This run uses the IHP SG13G2 PDK with a modified .lib file. The gates' delay, capacitance and power values were changed, so the results differ from those of the original IHP SG13G2. The other PDK files (.lef, .gds, wire RC) are unchanged.

File: config.mk
export PLATFORM = ihp-sg13g2
export DESIGN_NAME = mc_result_bypass_source
export DESIGN_NICKNAME = d
export VERILOG_FILES = /design/src/rtl/mc_result_bypass_source_pkg.sv /design/src/rtl/mc_result_bypass_source.sv
export SDC_FILE = /design/constraint.sdc
export NUM_CORES = 1
export LEC_CHECK = 0
export ABC_AREA = 1
export BUFFER_PORTS_ARGS = -buffer_cell sg13g2_buf_1
export CORE_ASPECT_RATIO = 0.8
export CORE_MARGIN = 25
export CORE_UTILIZATION = 40
export CTS_CLUSTER_DIAMETER = 50
export DETAILED_ROUTE_END_ITERATION = 10
export GPL_TIMING_DRIVEN = 0
export HOLD_SLACK_MARGIN = 0.1
export LIB_FILES = /design/modified/sg13g2_stdcell_typ_1p20V_25C.lib
export PLACE_DENSITY = 0.74
export SYNTH_ARGS = -nofsm -noshare
export SYNTH_HDL_FRONTEND = slang
export SYNTH_SLANG_ARGS = --single-unit
File: constraint.sdc
create_clock -name clk -period 0.9 [get_ports clk]
set_clock_uncertainty 0.1 [all_clocks]
set_input_delay 0.135 -clock clk [delete_from_list [all_inputs] [get_ports clk]]
set_output_delay 0.135 -clock clk [all_outputs]
set_load 0.05 [all_outputs]
File: src/rtl/mc_result_bypass_source_pkg.sv
// Shared definitions for the multi-cycle result bypass source: state
// encodings, default widths and the destination record held per op.
package mc_result_bypass_source_pkg;

  localparam int REGSZ_DEF    = 64;
  localparam int MAX_WAIT_DEF = 63;

  localparam logic [1:0] MCB_IDLE = 2'd0;
  localparam logic [1:0] MCB_BUSY = 2'd1;
  localparam logic [1:0] MCB_DONE = 2'd2;

  typedef struct packed {
    logic       en0;
    logic [4:0] reg0;
    logic       en1;
    logic [4:0] reg1;
  } dest_t;

  // Port 1 wins architecturally when both ports name the same GPR.
  function automatic logic portsAlias(input dest_t d);
    return d.en0 && d.en1 && (d.reg0 == d.reg1);
  endfunction

endpackage

File: src/rtl/mc_result_bypass_source.sv
// Producer end of the GPR bypass/ownership interface for multi-cycle ops:
// holds one op, advertises ownership while pending, forwards port 0 when done.
module mc_result_bypass_source
  import mc_result_bypass_source_pkg::*;
#(
  parameter int REGSZ    = REGSZ_DEF,
  parameter int MAX_WAIT = MAX_WAIT_DEF
) (
  input  logic             clk,
  input  logic             reset,
  input  logic             in_valid,
  output logic             in_ready,
  input  logic             in_gpr0_en,
  input  logic [4:0]       in_gpr0_reg,
  input  logic             in_gpr1_en,
  input  logic [4:0]       in_gpr1_reg,
  input  logic             annul,
  input  logic             res_valid,
  input  logic [REGSZ-1:0] res_value0,
  input  logic [REGSZ-1:0] res_value1,
  output logic             out_valid,
  input  logic             out_ready,
  output logic             out_gpr0_en,
  output logic [4:0]       out_gpr0_reg,
  output logic             out_gpr1_en,
  output logic [4:0]       out_gpr1_reg,
  output logic [REGSZ-1:0] out_value0,
  output logic [REGSZ-1:0] out_value1,
  output logic [REGSZ-1:0] bypass,
  output logic [4:0]       bypass_reg,
  output logic             bypass_valid,
  output logic             writes_gpr0,
  output logic [4:0]       writes_gpr0_reg,
  output logic             writes_gpr1,
  output logic [4:0]       writes_gpr1_reg,
  output logic             timeout
);

  localparam int CW = (MAX_WAIT < 1) ? 1 : $clog2(MAX_WAIT + 1);
  localparam logic [CW-1:0] WAIT_LIMIT = CW'(MAX_WAIT);

  logic [1:0]       state_q, state_d;
  dest_t            dest_q, dest_d;
  logic [REGSZ-1:0] val0_q, val0_d;
  logic [REGSZ-1:0] val1_q, val1_d;
  logic [CW-1:0]    cnt_q, cnt_d;
  logic             timeout_q, timeout_d;
  logic             accept;
  dest_t            inDest;

  assign inDest   = '{en0: in_gpr0_en, reg0: in_gpr0_reg, en1: in_gpr1_en, reg1: in_gpr1_reg};
  assign in_ready = (state_q == MCB_IDLE) || ((state_q == MCB_DONE) && out_ready);
  assign accept   = in_valid && in_ready && !annul;

  // annul overrides every transition and discards any result arriving with it.
  always_comb begin
    state_d   = state_q;
    dest_d    = dest_q;
    val0_d    = val0_q;
    val1_d    = val1_q;
    cnt_d     = cnt_q;
    timeout_d = timeout_q;
    if (annul) begin
      state_d = MCB_IDLE;
    end else begin
      case (state_q)
        MCB_IDLE: begin
          if (accept) begin
            state_d = MCB_BUSY;
            dest_d  = inDest;
            cnt_d   = '0;
          end
        end
        MCB_BUSY: begin
          if (res_valid) begin
            state_d = MCB_DONE;
            val0_d  = res_value0;
            val1_d  = res_value1;
          end else begin
            if (cnt_q != WAIT_LIMIT) cnt_d = cnt_q + CW'(1);
            if (cnt_q >= WAIT_LIMIT - CW'(1)) timeout_d = 1'b1;
          end
        end
        MCB_DONE: begin
          if (out_ready) begin
            if (accept) begin
              state_d = MCB_BUSY;
              dest_d  = inDest;
              cnt_d   = '0;
            end else begin
              state_d = MCB_IDLE;
            end
          end
        end
        default: state_d = MCB_IDLE;
      endcase
    end
  end

  always_ff @(posedge clk or negedge reset) begin
    if (!reset) begin
      state_q   <= MCB_IDLE;
      dest_q    <= '0;
      val0_q    <= '0;
      val1_q    <= '0;
      cnt_q     <= '0;
      timeout_q <= 1'b0;
    end else begin
      state_q   <= state_d;
      dest_q    <= dest_d;
      val0_q    <= val0_d;
      val1_q    <= val1_d;
      cnt_q     <= cnt_d;
      timeout_q <= timeout_d;
    end
  end

  assign out_valid       = (state_q == MCB_DONE);
  assign out_gpr0_en     = dest_q.en0;
  assign out_gpr0_reg    = dest_q.reg0;
  assign out_gpr1_en     = dest_q.en1;
  assign out_gpr1_reg    = dest_q.reg1;
  assign out_value0      = val0_q;
  assign out_value1      = val1_q;
  assign writes_gpr0     = (state_q != MCB_IDLE) && dest_q.en0;
  assign writes_gpr0_reg = dest_q.reg0;
  assign writes_gpr1     = (state_q != MCB_IDLE) && dest_q.en1;
  assign writes_gpr1_reg = dest_q.reg1;
  assign bypass          = val0_q;
  assign bypass_reg      = dest_q.reg0;
  assign bypass_valid    = (state_q == MCB_DONE) && dest_q.en0 && !portsAlias(dest_q);
  assign timeout         = timeout_q;

endmodule

File: ihp-sg13g2_excerpts/config.mk
# Excerpt of ihp-sg13g2/config.mk
# A value set with ?= is a default, which the design's own settings replace.
export DONT_USE_CELLS += \
sg13g2_lgcp_1 \
sg13g2_sighold \
sg13g2_slgcp_1 \
sg13g2_dfrbp_2
export IO_PLACER_V ?= Metal2
export IO_PLACER_H ?= Metal3
export CORE_MARGIN ?= 17.5
export PLACE_DENSITY ?= 0.65
export MIN_ROUTING_LAYER    ?= Metal2
export MAX_ROUTING_LAYER    ?= Metal5
File: ihp-sg13g2_excerpts/tech.lef
# Excerpt of ihp-sg13g2/lef/sg13g2_tech.lef
LAYER Metal2
  TYPE ROUTING ;
  DIRECTION VERTICAL ;
  PITCH 0.48 ;
  WIDTH 0.20 ;
END Metal2
LAYER Metal3
  TYPE ROUTING ;
  DIRECTION HORIZONTAL ;
  PITCH 0.42 ;
  WIDTH 0.20 ;
END Metal3
LAYER Metal4
  TYPE ROUTING ;
  DIRECTION VERTICAL ;
  PITCH 0.48 ;
  WIDTH 0.20 ;
END Metal4
LAYER Metal5
  TYPE ROUTING ;
  DIRECTION HORIZONTAL ;
  PITCH 0.42 ;
  WIDTH 0.20 ;
END Metal5
# Excerpt of ihp-sg13g2/lef/sg13g2_stdcell.lef
SITE CoreSite
  CLASS CORE ;
  SIZE 0.48 BY 3.78 ;
END CoreSite
File: ihp-sg13g2_excerpts/setRC.tcl
# Excerpt of ihp-sg13g2/setRC.tcl
# kohm/um and pF/um, for estimates until the routed wires are extracted.
set_layer_rc -layer Metal2 -resistance 2.53519E-03 -capacitance 1.69121E-04
set_layer_rc -layer Metal3 -resistance 1.54329E-03 -capacitance 1.82832E-04
set_layer_rc -layer Metal4 -resistance 6.31424E-04 -capacitance 1.66454E-04
set_layer_rc -layer Metal5 -resistance 6.84051E-04 -capacitance 8.57431E-05
set_wire_rc -signal -resistance 2.07259E-03 -capacitance 1.73072E-04
set_wire_rc -clock -resistance 2.48603E-03 -capacitance 1.44812E-04
File: ihp-sg13g2_excerpts/modified/cells.lib
/* modified .lib: these are not the original PDK's values */
/* Excerpt of the modified library that the flow read. It holds, for a selection of cell families,
   the type with the most total area after synthesis of run 1. Some cells of the worst setup path
   after synthesis of run 1 are included. Some of that path's arcs have their delay table, with only
   the index points near the path's slews and loads. Where several tables fit an arc's edges, the
   slowest sets its delay; tables that set no delay on this path are left out. The other tables are
   samples, cut to their first index points. Other cells, attributes and tables are omitted. */
/* /design/modified/sg13g2_stdcell_typ_1p20V_25C.lib (modified) */
library (sg13g2_stdcell_typ_1p20V_25C) {
  delay_model : table_lookup;
  capacitive_load_unit (1,pf);
  leakage_power_unit : "1pW";
  time_unit : "1ns";
  voltage_unit : "1V";
  nom_voltage : 1.2;
  power_lut_template (POWER_7x7ds1) {
    variable_1 : input_transition_time;
    variable_2 : total_output_net_capacitance;
  }
  lu_table_template (TIMING_DELAY_7x7ds1) {
    variable_1 : input_net_transition;
    variable_2 : total_output_net_capacitance;
  }
  power_lut_template (passive_POWER_7x1ds1) {
    variable_1 : input_transition_time;
  }
  cell (sg13g2_a21o_1) {
    area : 12.7008;
    cell_leakage_power : 93.3946;
    pin (X) {
      direction : "output";
      function : "((A1*A2)+B1)";
      timing () {
        related_pin : "A1";
        timing_sense : positive_unate;
        timing_type : combinational;
        cell_rise (TIMING_DELAY_7x7ds1) {
          index_1 ("0.0186, 0.0966");
          index_2 ("0.001, 0.0234");
          values ( \
            "0.0605765, 0.113595", \
            "0.0874822, 0.140594" \
          );
        }
      }
    }
    pin (A1) {
      direction : "input";
      capacitance : 0.00301651;
      rise_capacitance : 0.00300808;
      fall_capacitance : 0.00302496;
    }
    pin (A2) {
      direction : "input";
      capacitance : 0.00311615;
      rise_capacitance : 0.00316504;
      fall_capacitance : 0.00306724;
    }
    pin (B1) {
      direction : "input";
      capacitance : 0.00292111;
      rise_capacitance : 0.00299252;
      fall_capacitance : 0.00284971;
    }
  }
  cell (sg13g2_buf_1) {
    area : 7.2576;
    cell_leakage_power : 76.1187;
    pin (X) {
      direction : "output";
      function : "A";
      internal_power () {
        related_pin : "A";
        rise_power (POWER_7x7ds1) {
          index_1 ("0.0186, 0.0966, 0.174");
          index_2 ("0.001, 0.0234, 0.039");
          values ( \
            "0.00748589, 0.00802299, 0.0080092", \
            "0.0071304, 0.00757063, 0.00767124", \
            "0.00718016, 0.00750312, 0.00751441" \
          );
        }
      }
    }
    pin (A) {
      direction : "input";
      capacitance : 0.00226339;
      rise_capacitance : 0.00229273;
      fall_capacitance : 0.00223405;
    }
  }
  cell (sg13g2_buf_16) {
    area : 45.36;
    pin (X) {
      direction : "output";
      function : "A";
      timing () {
        related_pin : "A";
        timing_sense : positive_unate;
        timing_type : combinational;
        cell_rise (TIMING_DELAY_7x7ds1) {
          index_1 ("0.0186, 0.0966, 0.174");
          index_2 ("0.001, 0.3744, 0.624");
          values ( \
            "0.0615666, 0.142936, 0.191403", \
            "0.102971, 0.185654, 0.234018", \
            "0.129829, 0.214729, 0.262879" \
          );
        }
      }
    }
    pin (A) {
      direction : "input";
      capacitance : 0.0170499;
      rise_capacitance : 0.0173358;
      fall_capacitance : 0.016764;
    }
  }
  cell (sg13g2_buf_4) {
    area : 14.5152;
    pin (X) {
      direction : "output";
      function : "A";
      timing () {
        related_pin : "A";
        timing_sense : positive_unate;
        timing_type : combinational;
        cell_rise (TIMING_DELAY_7x7ds1) {
          index_1 ("0.0186, 0.0966, 0.174");
          index_2 ("0.001, 0.0936");
          values ( \
            "0.077949, 0.161119", \
            "0.123818, 0.208289", \
            "0.156276, 0.243467" \
          );
        }
      }
    }
    pin (A) {
      direction : "input";
      capacitance : 0.00370215;
      rise_capacitance : 0.0038592;
      fall_capacitance : 0.00354511;
    }
  }
  cell (sg13g2_dfrbpq_1) {
    area : 48.9888;
    cell_leakage_power : 326.73;
    pin (Q) {
      direction : "output";
      function : "IQ";
      timing () {
        related_pin : "CLK";
        timing_sense : non_unate;
        timing_type : rising_edge;
        cell_rise (TIMING_DELAY_7x7ds1) {
          index_1 ("0.0186, 0.0966");
          index_2 ("0.001, 0.0234");
          values ( \
            "0.162564, 0.230418", \
            "0.201638, 0.27009" \
          );
        }
      }
    }
    pin (CLK) {
      direction : "input";
      capacitance : 0.00401604;
      rise_capacitance : 0.00430556;
      fall_capacitance : 0.00367826;
      internal_power () {
        rise_power (passive_POWER_7x1ds1) {
          index_1 ("0.0186, 0.0966");
          values ( \
            "0.0132562, 0.0127926" \
          );
        }
      }
    }
    pin (D) {
      direction : "input";
      capacitance : 0.00205845;
      rise_capacitance : 0.00204382;
      fall_capacitance : 0.00207309;
    }
    pin (RESET_B) {
      direction : "input";
      capacitance : 0.00737566;
      rise_capacitance : 0.00739006;
      fall_capacitance : 0.00736365;
    }
    ff (IQ,IQN) {
      clear : "RESET_B'";
      clocked_on : "CLK";
      next_state : "D";
    }
  }
  cell (sg13g2_inv_1) {
    area : 5.4432;
    cell_leakage_power : 30.2415;
    pin (Y) {
      direction : "output";
      function : "!(A)";
    }
    pin (A) {
      direction : "input";
      capacitance : 0.00392841;
      rise_capacitance : 0.0039993;
      fall_capacitance : 0.00385752;
    }
  }
  cell (sg13g2_inv_4) {
    area : 10.8864;
    pin (Y) {
      direction : "output";
      function : "!(A)";
      timing () {
        related_pin : "A";
        timing_sense : negative_unate;
        timing_type : combinational;
        cell_fall (TIMING_DELAY_7x7ds1) {
          index_1 ("0.0186, 0.0966");
          index_2 ("0.001, 0.0936");
          values ( \
            "0.0107346, 0.0475954", \
            "0.021107, 0.0776668" \
          );
        }
      }
    }
    pin (A) {
      direction : "input";
      capacitance : 0.0153729;
      rise_capacitance : 0.0156486;
      fall_capacitance : 0.0150971;
    }
  }
  cell (sg13g2_mux2_1) {
    area : 18.144;
    cell_leakage_power : 172.437;
    pin (X) {
      direction : "output";
      function : "(!S*A0)+(S*A1)";
      timing () {
        related_pin : "S";
        timing_sense : negative_unate;
        timing_type : combinational;
        when : "(A0 * !A1)";
        cell_fall (TIMING_DELAY_7x7ds1) {
          index_1 ("0.0186, 0.0966, 0.174");
          index_2 ("0.001, 0.0234, 0.039");
          values ( \
            "0.098411, 0.145326, 0.170976", \
            "0.122114, 0.168978, 0.194715", \
            "0.137219, 0.183999, 0.209841" \
          );
        }
      }
      internal_power () {
        related_pin : "S";
        rise_power (POWER_7x7ds1) {
          index_1 ("0.0186, 0.0966, 0.174");
          index_2 ("0.001, 0.0234, 0.039");
          values ( \
            "0.00971214, 0.0101194, 0.0101488", \
            "0.00961441, 0.010001, 0.0100635", \
            "0.00958103, 0.00989186, 0.00995777" \
          );
        }
      }
    }
    pin (A0) {
      direction : "input";
      capacitance : 0.00297519;
      rise_capacitance : 0.00302062;
      fall_capacitance : 0.00292975;
    }
    pin (A1) {
      direction : "input";
      capacitance : 0.00308653;
      rise_capacitance : 0.00313178;
      fall_capacitance : 0.00304128;
    }
    pin (S) {
      direction : "input";
      capacitance : 0.00540383;
      rise_capacitance : 0.00545335;
      fall_capacitance : 0.00535431;
    }
  }
  cell (sg13g2_nand2_1) {
    area : 7.2576;
    cell_leakage_power : 43.0602;
    pin (Y) {
      direction : "output";
      function : "!(A*B)";
    }
    pin (A) {
      direction : "input";
      capacitance : 0.00328996;
      rise_capacitance : 0.00333751;
      fall_capacitance : 0.00324241;
    }
    pin (B) {
      direction : "input";
      capacitance : 0.00339506;
      rise_capacitance : 0.00352947;
      fall_capacitance : 0.00326063;
    }
  }
  cell (sg13g2_nand2_2) {
    area : 10.8864;
    pin (Y) {
      direction : "output";
      function : "!(A*B)";
      timing () {
        related_pin : "A";
        timing_sense : negative_unate;
        timing_type : combinational;
        cell_rise (TIMING_DELAY_7x7ds1) {
          index_1 ("0.0186, 0.0966");
          index_2 ("0.001, 0.0468");
          values ( \
            "0.0128802, 0.0546167", \
            "0.0245523, 0.0814918" \
          );
        }
      }
    }
    pin (A) {
      direction : "input";
      capacitance : 0.00637445;
      rise_capacitance : 0.00648001;
      fall_capacitance : 0.00626889;
    }
    pin (B) {
      direction : "input";
      capacitance : 0.00651297;
      rise_capacitance : 0.00678563;
      fall_capacitance : 0.0062403;
    }
  }
  cell (sg13g2_nand3_1) {
    area : 9.072;
    pin (Y) {
      direction : "output";
      function : "!(A*B*C)";
      timing () {
        related_pin : "A";
        timing_sense : negative_unate;
        timing_type : combinational;
        cell_rise (TIMING_DELAY_7x7ds1) {
          index_1 ("0.0186, 0.0966");
          index_2 ("0.001, 0.0234, 0.039");
          values ( \
            "0.0161397, 0.0563139, 0.0835544", \
            "0.0310553, 0.0833918, 0.111508" \
          );
        }
      }
    }
    pin (A) {
      direction : "input";
      capacitance : 0.00328294;
      rise_capacitance : 0.00332394;
      fall_capacitance : 0.00324193;
    }
    pin (B) {
      direction : "input";
      capacitance : 0.00343082;
      rise_capacitance : 0.003551;
      fall_capacitance : 0.00331064;
    }
    pin (C) {
      direction : "input";
      capacitance : 0.00339625;
      rise_capacitance : 0.00353428;
      fall_capacitance : 0.00325822;
    }
  }
  cell (sg13g2_nor2_1) {
    area : 7.2576;
    cell_leakage_power : 54.7295;
    pin (Y) {
      direction : "output";
      function : "!(A+B)";
      timing () {
        related_pin : "A";
        timing_sense : negative_unate;
        timing_type : combinational;
        cell_rise (TIMING_DELAY_7x7ds1) {
          index_1 ("0.0186, 0.0966, 0.174");
          index_2 ("0.001, 0.0234, 0.039");
          values ( \
            "0.0440453, 0.181563, 0.275831", \
            "0.0688911, 0.214242, 0.308827", \
            "0.0823914, 0.242756, 0.338547" \
          );
        }
      }
    }
    pin (A) {
      direction : "input";
      capacitance : 0.00325353;
      rise_capacitance : 0.00322303;
      fall_capacitance : 0.00328402;
    }
    pin (B) {
      direction : "input";
      capacitance : 0.00312339;
      rise_capacitance : 0.00320226;
      fall_capacitance : 0.00304451;
    }
  }
  cell (sg13g2_o21ai_1) {
    area : 9.072;
    cell_leakage_power : 91.1808;
    pin (Y) {
      direction : "output";
      function : "!((A1+A2)*B1)";
      timing () {
        related_pin : "A1";
        timing_sense : negative_unate;
        timing_type : combinational;
        cell_rise (TIMING_DELAY_7x7ds1) {
          index_1 ("0.0186, 0.0966");
          index_2 ("0.001, 0.0234");
          values ( \
            "0.0768677, 0.257171", \
            "0.109651, 0.294437" \
          );
        }
      }
    }
    pin (A1) {
      direction : "input";
      capacitance : 0.00320297;
      rise_capacitance : 0.00329097;
      fall_capacitance : 0.00311497;
    }
    pin (A2) {
      direction : "input";
      capacitance : 0.00317357;
      rise_capacitance : 0.00335116;
      fall_capacitance : 0.00299598;
    }
    pin (B1) {
      direction : "input";
      capacitance : 0.00304915;
      rise_capacitance : 0.00313464;
      fall_capacitance : 0.00296366;
    }
  }
  cell (sg13g2_xnor2_1) {
    area : 14.5152;
    cell_leakage_power : 151.918;
    pin (Y) {
      direction : "output";
      function : "!(A^B)";
      timing () {
        related_pin : "A";
        timing_sense : non_unate;
        timing_type : combinational;
        cell_rise (TIMING_DELAY_7x7ds1) {
          index_1 ("0.0186, 0.0966, 0.174");
          index_2 ("0.001, 0.0234, 0.039");
          values ( \
            "0.0440608, 0.150996, 0.223841", \
            "0.0663696, 0.177052, 0.250192", \
            "0.0802282, 0.199557, 0.273329" \
          );
        }
      }
    }
    pin (A) {
      direction : "input";
      capacitance : 0.00640884;
      rise_capacitance : 0.00644668;
      fall_capacitance : 0.006371;
    }
    pin (B) {
      direction : "input";
      capacitance : 0.00580067;
      rise_capacitance : 0.00582496;
      fall_capacitance : 0.00577639;
    }
  }
}
The following results are with the modified .lib, not the original.
* Use of the excerpt's cells after synthesis of run 1
** Instances and area
- dfrbpq_1 :: count 149, area of all instances 7299.3 um2
- mux2_1 :: count 140, area of all instances 2540.2 um2
- buf_1 :: count 79, area of all instances 573.4 um2
- buf_16 :: count 11, area of all instances 499.0 um2
- nand2_1 :: count 35, area of all instances 254.0 um2
- nand3_1 :: count 14, area of all instances 127.0 um2
- inv_1 :: count 20, area of all instances 108.9 um2
- buf_4 :: count 2, area of all instances 29.0 um2
- xnor2_1 :: count 2, area of all instances 29.0 um2
- o21ai_1 :: count 3, area of all instances 27.2 um2
- inv_4 :: count 2, area of all instances 21.8 um2
- a21o_1 :: count 1, area of all instances 12.7 um2
- nand2_2 :: count 1, area of all instances 10.9 um2
- nor2_1 :: count 1, area of all instances 7.3 um2
- other types (6) :: count 24, area of all instances 284.9 um2
- total :: count 484, area of all instances 11824.4 um2

* Slew, load and delay along the worst setup path after synthesis of run 1
OpenSTA, ideal clock, no wires.
** Start of the path
- Kind :: register -> register
- Launch clock arrival :: 0.0000 ns
** Arc by arc
- dfrbpq_1 :: arc CLK -> Q, edge in and out rise -> rise, input slew 0.0000 ns, fanout 1, load 0.0087 pF, arc delay 0.1766 ns
- buf_8 :: arc A -> X, edge in and out rise -> rise, input slew 0.0486 ns, fanout 6, load 0.0329 pF, arc delay 0.0913 ns
- inv_4 :: arc A -> Y, edge in and out rise -> fall, input slew 0.0342 ns, fanout 3, load 0.0128 pF, arc delay 0.0180 ns
- nand2_2 :: arc A -> Y, edge in and out fall -> rise, input slew 0.0123 ns, fanout 2, load 0.0192 pF, arc delay 0.0280 ns
- inv_4 :: arc A -> Y, edge in and out rise -> fall, input slew 0.0371 ns, fanout 8, load 0.0261 pF, arc delay 0.0244 ns
- nand3_1 :: arc A -> Y, edge in and out fall -> rise, input slew 0.0191 ns, fanout 1, load 0.0039 pF, arc delay 0.0214 ns
- buf_4 :: arc A -> X, edge in and out rise -> rise, input slew 0.0215 ns, fanout 3, load 0.0299 pF, arc delay 0.1056 ns
- buf_16 :: arc A -> X, edge in and out rise -> rise, input slew 0.0513 ns, fanout 10, load 0.1734 pF, arc delay 0.1168 ns
- buf_16 :: arc A -> X, edge in and out rise -> rise, input slew 0.0632 ns, fanout 10, load 0.0545 pF, arc delay 0.0970 ns
- mux2_1 :: arc S -> X, edge in and out rise -> fall, input slew 0.0323 ns, fanout 1, load 0.0021 pF, arc delay 0.1048 ns
** End of the path
- Data arrival time :: 0.7838 ns
- Data required time :: 0.6749 ns
- Path slack :: -0.1090 ns

The following results are with the modified .lib, not the original.
==> results of run 1 <==
## cells in the mapped netlist (all sizes together)
library cell	number	area, um2
dfrbpq	149	7300
xnor2	2	29.0
a21o	1	12.7
nand2	36	265
nand2b	11	99.8
nand3	14	127
nand3b	4	50.8
xor2	1	14.5
nor2	1	7.26
o21ai	3	27.2
mux2	140	2540
inv	22	131
nand4	2	21.8
buf	98	1200
## cells by family after synthesis
group / after synthesis
flip-flops: 149
AND/OR/NAND/NOR: 68
multiplexers: 140
AO/OA/AOI/OAI: 4
buffers and inverters: 120
XOR/XNOR: 3
## through the flow
stage / instance area, um2 / instances / worst slack, ns / hold WS [ns] / utilization
after CTS: 24500 / 1181 / -0.384 / -0.170 / 0.848
after floorplan: 11800 / 484 / -0.109 / 0.136 / -
after detailed placement: 14800 / 895 / -1.25 / 0.181 / 0.512
after global placement: 14500 / 854 / -4.75 / 0.176 / 0.502
## timing repair
action | in CTS
endpoints found under the setup margin | 431
pin swaps | 3
hold endpoints to repair | 149
resized for setup | 997
setup buffers | 85
hold buffers | 142
==> metrics, run 1 <==
status did not finish; Halt Stage 5_1_grt; Halt Reason [ERROR DPL-0033] detailed placement checks failed during check placement.; clock buffer depth 3; mux contribution to synthesized area 0.215; post-synthesis simple-gate area fraction 0.0483; number of synthesized register bits 149; largest net degree at the start of global routing 17; PortBufs 370; Mapped Avg Cell Area 24.4 um2; Mapped Area 0.0118 mm2; WEP type top-level output; io pins 371; synth warn 1; post-synthesis cell type count 20; Placer Congestion 0.631; number of CTS-inserted buffers 49; HPWL after detailed placement 26,400 um; Die Width 242 um; largest family of logic cells by synthesized area multiplexers; Root Buffer buf_8; Starting Density 0.408; synthesized instance count 484; clk sink count 149; XOR/XNOR Fraction of Synth Area 0.00368; initial antenna violation count 2; worst-path endpoint after global-route repair_timing bypass_valid; Die H 204 um; H-tree depth 5; row count 40; Compound-Gate Fraction of Synth Area 0.00338; Seq/Total Area, Yosys 0.617; post-synthesis net count 630
==> run 2, diff against run 1 <==
--- a/config.mk
+++ b/config.mk
@@ -7,15 +7,12 @@
 export LEC_CHECK = 0
 export ABC_AREA = 1
 export BUFFER_PORTS_ARGS = -buffer_cell sg13g2_buf_1
-export CORE_ASPECT_RATIO = 0.8
 export CORE_MARGIN = 25
-export CORE_UTILIZATION = 40
-export CTS_CLUSTER_DIAMETER = 50
+export CORE_UTILIZATION = 25
 export DETAILED_ROUTE_END_ITERATION = 10
 export GPL_TIMING_DRIVEN = 0
-export HOLD_SLACK_MARGIN = 0.1
 export LIB_FILES = /design/modified/sg13g2_stdcell_typ_1p20V_25C.lib
-export PLACE_DENSITY = 0.74
+export PLACE_DENSITY_LB_ADDON = 0.15
 export SYNTH_ARGS = -nofsm -noshare
 export SYNTH_HDL_FRONTEND = slang
 export SYNTH_SLANG_ARGS = --single-unit
==> constraint.sdc (replaced) <==
create_clock -name clk -period 1.2 [get_ports clk]
set_clock_uncertainty 0.1 [all_clocks]
set_input_delay 0.18 -clock clk [delete_from_list [all_inputs] [get_ports clk]]
set_output_delay 0.18 -clock clk [all_outputs]
set_load 0.05 [all_outputs]
The following results are with the modified .lib, not the original.
==> run 2 against run 1 <==
Effect of this change:
- the flow now finishes, with violations (max-fanout violations, negative setup slack)
- area after synthesis stayed put
- synthesized cell count stayed put
==> metrics, run 2 <==
status finished with violations; failing checks max-fanout violations, negative setup slack; Final ANT Viol Nets 0; final setup fails 74; RR Endpoint bypass[13]; final layout net count 1,263; Yosys top cell by area dfrbpq_1; worst path arrival time 1.00 ns; critical path class flop to output port; area of the multi-input gates 0.00321 mm2; Tcrit/Tclk final 1.07; Storage cell area 0.00736 mm2; vias per cell 5.02; Worst R2R Setup Slack -0.02 ns; critical path endpoint category output port; PortBufs 370 (unchanged); clock buffer depth 3 (unchanged); clock share of power 0.268; number of global-route vias before repair 6,428; Final Max Tran Viols 0; clock tree from TritonCTS built; worst endpoint required time 0.92 ns; DR vias 5,648; max frequency 781 MHz; Pleak 1.67 uW; sw power 7910 uW; Switching Share 0.291; number of synthesized register bits 149 (unchanged); Reg power frac 0.406; post-synthesis net count 630 (unchanged); Tightest Pin Transition 0.347 ns; DRC 0; tap cells 0; synth warn 1 (unchanged); crit-path max FO 5; RSZ-0062 raised after global routing yes; setup TNS -1.01 ns; Die H 267 um (+31%); latest clock arrival within the worst-skew pair 0.41 ns; final wirelength 38,500 um; max-fanout violation count 1; commonest non-fill, non-tap cells in the layout 330 x buf_1, 144 x dlygate4sd3_1, 140 x mux2_1; Clock Pin Slew Worst Setup and Hold Paths 0.03 ns; Starting Density 0.253 (-0.155); initial antenna violation count 0; MaxCap Viol Count 0; RR Startpoint state_q[1]; Max IR drop VDD 18.4 mV; internal power 19,300 uW; worst hold path depth 2; Seq/Total Area, Yosys 0.617 (unchanged); Hold WC Path Type flop to flop; most frequent cell after synthesis dfrbpq_1; FF-to-FF path depth 11; Placer Congestion 0.618 (-2.1%); number of DRC markers after the initial detailed-route iteration 149; largest cells by area after synthesis dfrbpq_1 62%, mux2_1 21%, buf_1 4.8%; min setup slack post-route -0.0796 ns; synthesized instance count 484 (unchanged); io pins 371 (unchanged); global-route wire length before repair 53,100 um; GR Util All Layers 0.0669; Die Width 267 um (+10%); HPWL after detailed placement 28,700 um (+8.4%); row count 57 (+43%); Root Buffer buf_8; Hold Startpoint cnt_q[5]; commonest non-fill, non-tap cell in the layout buf_1; antenna diode count 0; power density over the cells 1300 mW/mm2; Worst slew margin 0.861; H-tree depth 5 (unchanged); Area Growth Syn to Fin 76.3%; Mapped Area 0.0118 mm2 (unchanged); wire per inst 34.2 um; core area 0.0467 mm2; Mapped Avg Cell Area 24.4 um2 (unchanged); Main synth FF type dfrbpq_1; Hold Fails Final Rpt 0; most frequent cells after synthesis 149 x dfrbpq_1, 140 x mux2_1, 79 x buf_1; Remaining Overflow, GRT 0; layout cell share with drive strength beyond 1 0.262; Synth top area share 0.617 (unchanged); clk sink count 149 (unchanged); Largest register FFs 69; largest net degree at the start of global routing 17; nature of the critical path startpoint flop; number of CTS-inserted buffers 49 (unchanged); TritonRoute pass-1 iters 4; Worst Hold Path EP cnt_q[5]; post-synthesis cell type count 20 (unchanged); combinational share of power 0.326; total chip power 27,200 uW; minimum clock period after layout 1.28 ns; fillers 2,621; die area 0.0715 mm2
[run 2: worst max path at each step]
stage / from / to / cells past startpoint
floorplan: state_q[1] / bypass[10] / 9
finish: out_gpr1_reg[2] / bypass_valid / 7
global placement: reset / out_value1[50] / 1
global route: out_gpr1_reg[2] / bypass_valid / 7
detailed placement: state_q[1] / bypass[15] / 11
CTS: bypass_reg[3] / bypass_valid / 6
[run 2: layer usage]
layer / share of wire / global-route usage / routed length [um] / vias to the layer above
Metal1: - / - / - / 2950
Metal2: 0.48 / 0.141 / 18600 / 2675
Metal3: 0.51 / 0.127 / 19700 / 23
Metal4: 0.0035 / 0 / 136 / 0
Metal5: 0 / 0 / 0 / -
[run 2: what timing repair did]
action,in CTS,in global routing
gates resized for setup,197,183
pin swaps,0,1
setup endpoints to repair,295,237
hold endpoints to repair,144,0
setup buffers,13,15
hold buffers,144,0
[run 2: kinds of logic after synthesis]
family / count (synthesis) / synth area share
flops: 149 / 0.617
mux: 140 / 0.215
buf+inv: 120 / 0.112
simple gates: 68 / 0.0483
compound gates: 4 / 0.00338
xor+xnor: 3 / 0.00368
[run 2: through the flow]
step	hold WS, ns	worst slack (ns)	util	cell area (um2)	cells
floorplan	0.161	0.191	-	11800	484
global placement	0.177	-4.83	0.310	14500	854
detailed placement	0.182	-1.01	0.317	14800	896
CTS	0.191	-0.123	0.425	19800	1113
global route	0.202	-0.160	0.446	20800	1126
finish	0.187	-0.0796	0.446	20800	1126
[run 2: power by group through the flow]
stage,logic (uW),clock network (uW),registers (uW)
after CTS,7920,7390,11000
final,8870,7280,11000
after global placement,7040,0,11200
after detailed placement,7090,0,11000
after global routing,9180,7640,11200
after floorplan,2740,0,13200
[run 2: final cells by class]
| class | count | share of cell area |
|---|---|---|
| buffer | 97 | 0.0614 |
| timing repair buffer | 583 | 0.350 |
| inverter | 22 | 0.00653 |
| multi-input combinational | 215 | 0.154 |
| clock inverter | 11 | 0.00287 |
| clock buffer | 49 | 0.0722 |
| sequential | 149 | 0.353 |
[run 2: worst max-delay path: stages (launching register included)]
cell	delay, ns
dfrbpq_2	0.22
nand2b_1	0.05
nand3_1	0.05
inv_1	0.03
nand4_1	0.08
nand2b_1	0.04
inv_2	0.02
buf_8	0.09
No activity file was read; power rests on OpenSTA's default activity.
==> run 3, diff against run 2 <==
--- a/config.mk
+++ b/config.mk
@@ -8,7 +8,7 @@
 export ABC_AREA = 1
 export BUFFER_PORTS_ARGS = -buffer_cell sg13g2_buf_1
 export CORE_MARGIN = 25
-export CORE_UTILIZATION = 25
+export CORE_UTILIZATION = 42
 export DETAILED_ROUTE_END_ITERATION = 10
 export GPL_TIMING_DRIVEN = 0
 export LIB_FILES = /design/modified/sg13g2_stdcell_typ_1p20V_25C.lib
==> constraint.sdc (replaced) <==
create_clock -name clk -period 1.1 [get_ports clk]
set_clock_uncertainty 0.1 [all_clocks]
set_input_delay 0.165 -clock clk [delete_from_list [all_inputs] [get_ports clk]]
set_output_delay 0.165 -clock clk [all_outputs]
set_load 0.05 [all_outputs]
The following results are with the modified .lib, not the original.
==> run 3 against run 2 <==
Effect of this change:
- the run still ends with max-fanout violations, negative setup slack unresolved
- worst setup slack worse by 0.16 ns
- highest routed layer unchanged
- clock power up 12%
- cell area up 23%
- worst hold slack worse by 0.0022 ns
- routed wire length up 44%
- global-route usage up 5.1 points
- sequential cell count unchanged
==> metrics, run 3 (synthesis gave the netlist of run 2 again) <==
status finished with violations; failing checks max-fanout violations, negative setup slack; wire per inst 47.0 um (+37%); Root Buffer buf_8; PortBufs 370 (unchanged); max-fanout violation count 1 (unchanged); minimum clock period after layout 1.34 ns; vias per cell 6.01 (+20%); final wirelength 55,600 um (+44%); Clock Pin Slew Worst Setup and Hold Paths 0.04 ns (about the same); critical path endpoint category output port; worst path arrival time 1.07 ns (+0.07 ns); min setup slack post-route -0.239 ns (-0.159 ns); Pleak 0.419 uW (-75%); RSZ-0062 raised after global routing yes; commonest non-fill, non-tap cell in the layout buf_1; H-tree depth 5 (unchanged); Largest register FFs 69 (unchanged); worst hold path depth 7 (+5); clock buffer depth 3 (unchanged); nature of the critical path startpoint flop; core area 0.0278 mm2 (-41%); worst endpoint required time 0.83 ns (-0.09 ns); Tcrit/Tclk final 1.22; FF-to-FF path depth 10 (-1); Die H 218 um (-19%); Starting Density 0.426 (+0.173); row count 44 (-23%); tap cells 0 (unchanged); Hold Fails Final Rpt 0 (unchanged); latest clock arrival within the worst-skew pair 0.42 ns (about the same); MaxCap Viol Count 0 (unchanged); TritonRoute pass-1 iters 4 (unchanged); number of DRC markers after the initial detailed-route iteration 441 (+200%); worst hold margin 0.184 ns (-0.00220 ns); clk sink count 149 (unchanged); Max IR drop VDD 19.8 mV (+7.7%); HPWL after detailed placement 27,000 um (-5.7%); commonest non-fill, non-tap cells in the layout 219 x buf_1, 152 x buf_8, 144 x dlygate4sd3_1; io pins 371 (unchanged); Hold WC Path Type primary input to flop; power density over the cells 1430 mW/mm2 (+9.7%); Remaining Overflow, GRT 0 (unchanged); Area Growth Syn to Fin 118%; crit-path max FO 6 (+1); Final Max Tran Viols 0 (unchanged); crit path cell chain o21ai_1 > inv_1 > buf_8; dpl cell area 0.0148 mm2 (unchanged); antenna diode count 0 (unchanged); setup TNS -23.35 ns (-22.34 ns); max frequency 747 MHz; global-route wire length before repair 60,500 um (+14%); Design Area, Final 0.0257 mm2 (+23%); DRC 0 (unchanged); fillers 465 (-82%); DR vias 7,104 (+26%); initial antenna violation count 0 (unchanged); Worst slew margin 0.845 (-0.0166); Final ANT Viol Nets 0 (unchanged); final setup fails 192 (+160%); critical path class flop to output port; Crit-path slowest cell dfrbpq_2; Tightest Pin Transition 0.389 ns (+0.0415 ns); total chip power 36,800 uW (+35%); clock tree from TritonCTS built; number of global-route vias before repair 6,749 (+5.0%); GR Util All Layers 0.118 (+0.0509); largest net degree at the start of global routing 17 (unchanged); layout cell share with drive strength beyond 1 0.429 (+0.167); Post-Place Cells 896 (unchanged); die area 0.0474 mm2 (-34%); Die Width 218 um (-19%); Placer Congestion 0.635 (+2.9%); slowest cell delay on critical path 0.25 ns (+0.03 ns); final layout net count 1,320 (+4.5%); Post-Layout Cell Count 1,183 (+5.1%); number of CTS-inserted buffers 49 (unchanged)
==> run 3: cell type report <==
type	instances	area, um2	share of cell area
Buffer	91	2230	0.0866
Sequential cell	149	7430	0.289
Clock buffer	49	1500	0.0585
Inverter	22	142	0.00550
Clock inverter	11	59.9	0.00233
Multi-Input combinational cell	215	3210	0.125
Timing Repair Buffer	646	11100	0.433
==> run 3: metrics by stage <==
| stage | utilization | worst slack (ns) |
|---|---|---|
| floorplan | - | 0.0910 |
| CTS | 0.785 | -0.176 |
| detailed placement | 0.533 | -1.04 |
| finish | 0.926 | -0.239 |
| global route | 0.926 | -0.289 |
| global placement | 0.522 | -4.45 |
==> run 3: path summary, 6_finish.rpt <==
check,from,endpoint,slack [ns]
hold / removal,res_valid,state_q[1],0.18
setup reg to reg,state_q[1],bypass[33],-0.17
setup / recovery,state_q[1],writes_gpr1,-0.24
min in group asynchronous,reset,bypass[31],0.25
max in group asynchronous,reset,out_value1[26],-0.02
hold reg to reg,out_value1[59],out_value1[59],0.19
==> run 3: power by group <==
group	switching [uW]	total, uW	internal (uW)
clock network	2440	8150	5710
registers	1170	12600	11400
logic	6690	16000	9340
==> run 3: critical path, delay by kind of cell, from the launching register on <==
| family | cells | cell delay [ns] |
|---|---|---|
| flops | 1 | 0.25 |
| buf+inv | 2 | 0.21 |
| compound gates | 1 | 0.20 |
==> run 3: repair_timing <==
action / 4_1_cts / 5_1_grt
pin swaps: 1 / 6
gates resized for setup: 634 / 317
setup endpoints to repair: 408 / 330
hold endpoints to repair: 145 / 0
hold buffers: 144 / 0
setup buffers: 31 / 61
==> run 3: per-layer routing <==
layer	wire length, um	global-route usage	vias up
Metal4	3410	0.00470	0
Metal3	21700	0.172	343
Metal5	0	0	-
Metal1	-	-	3061
Metal2	30500	0.310	3700
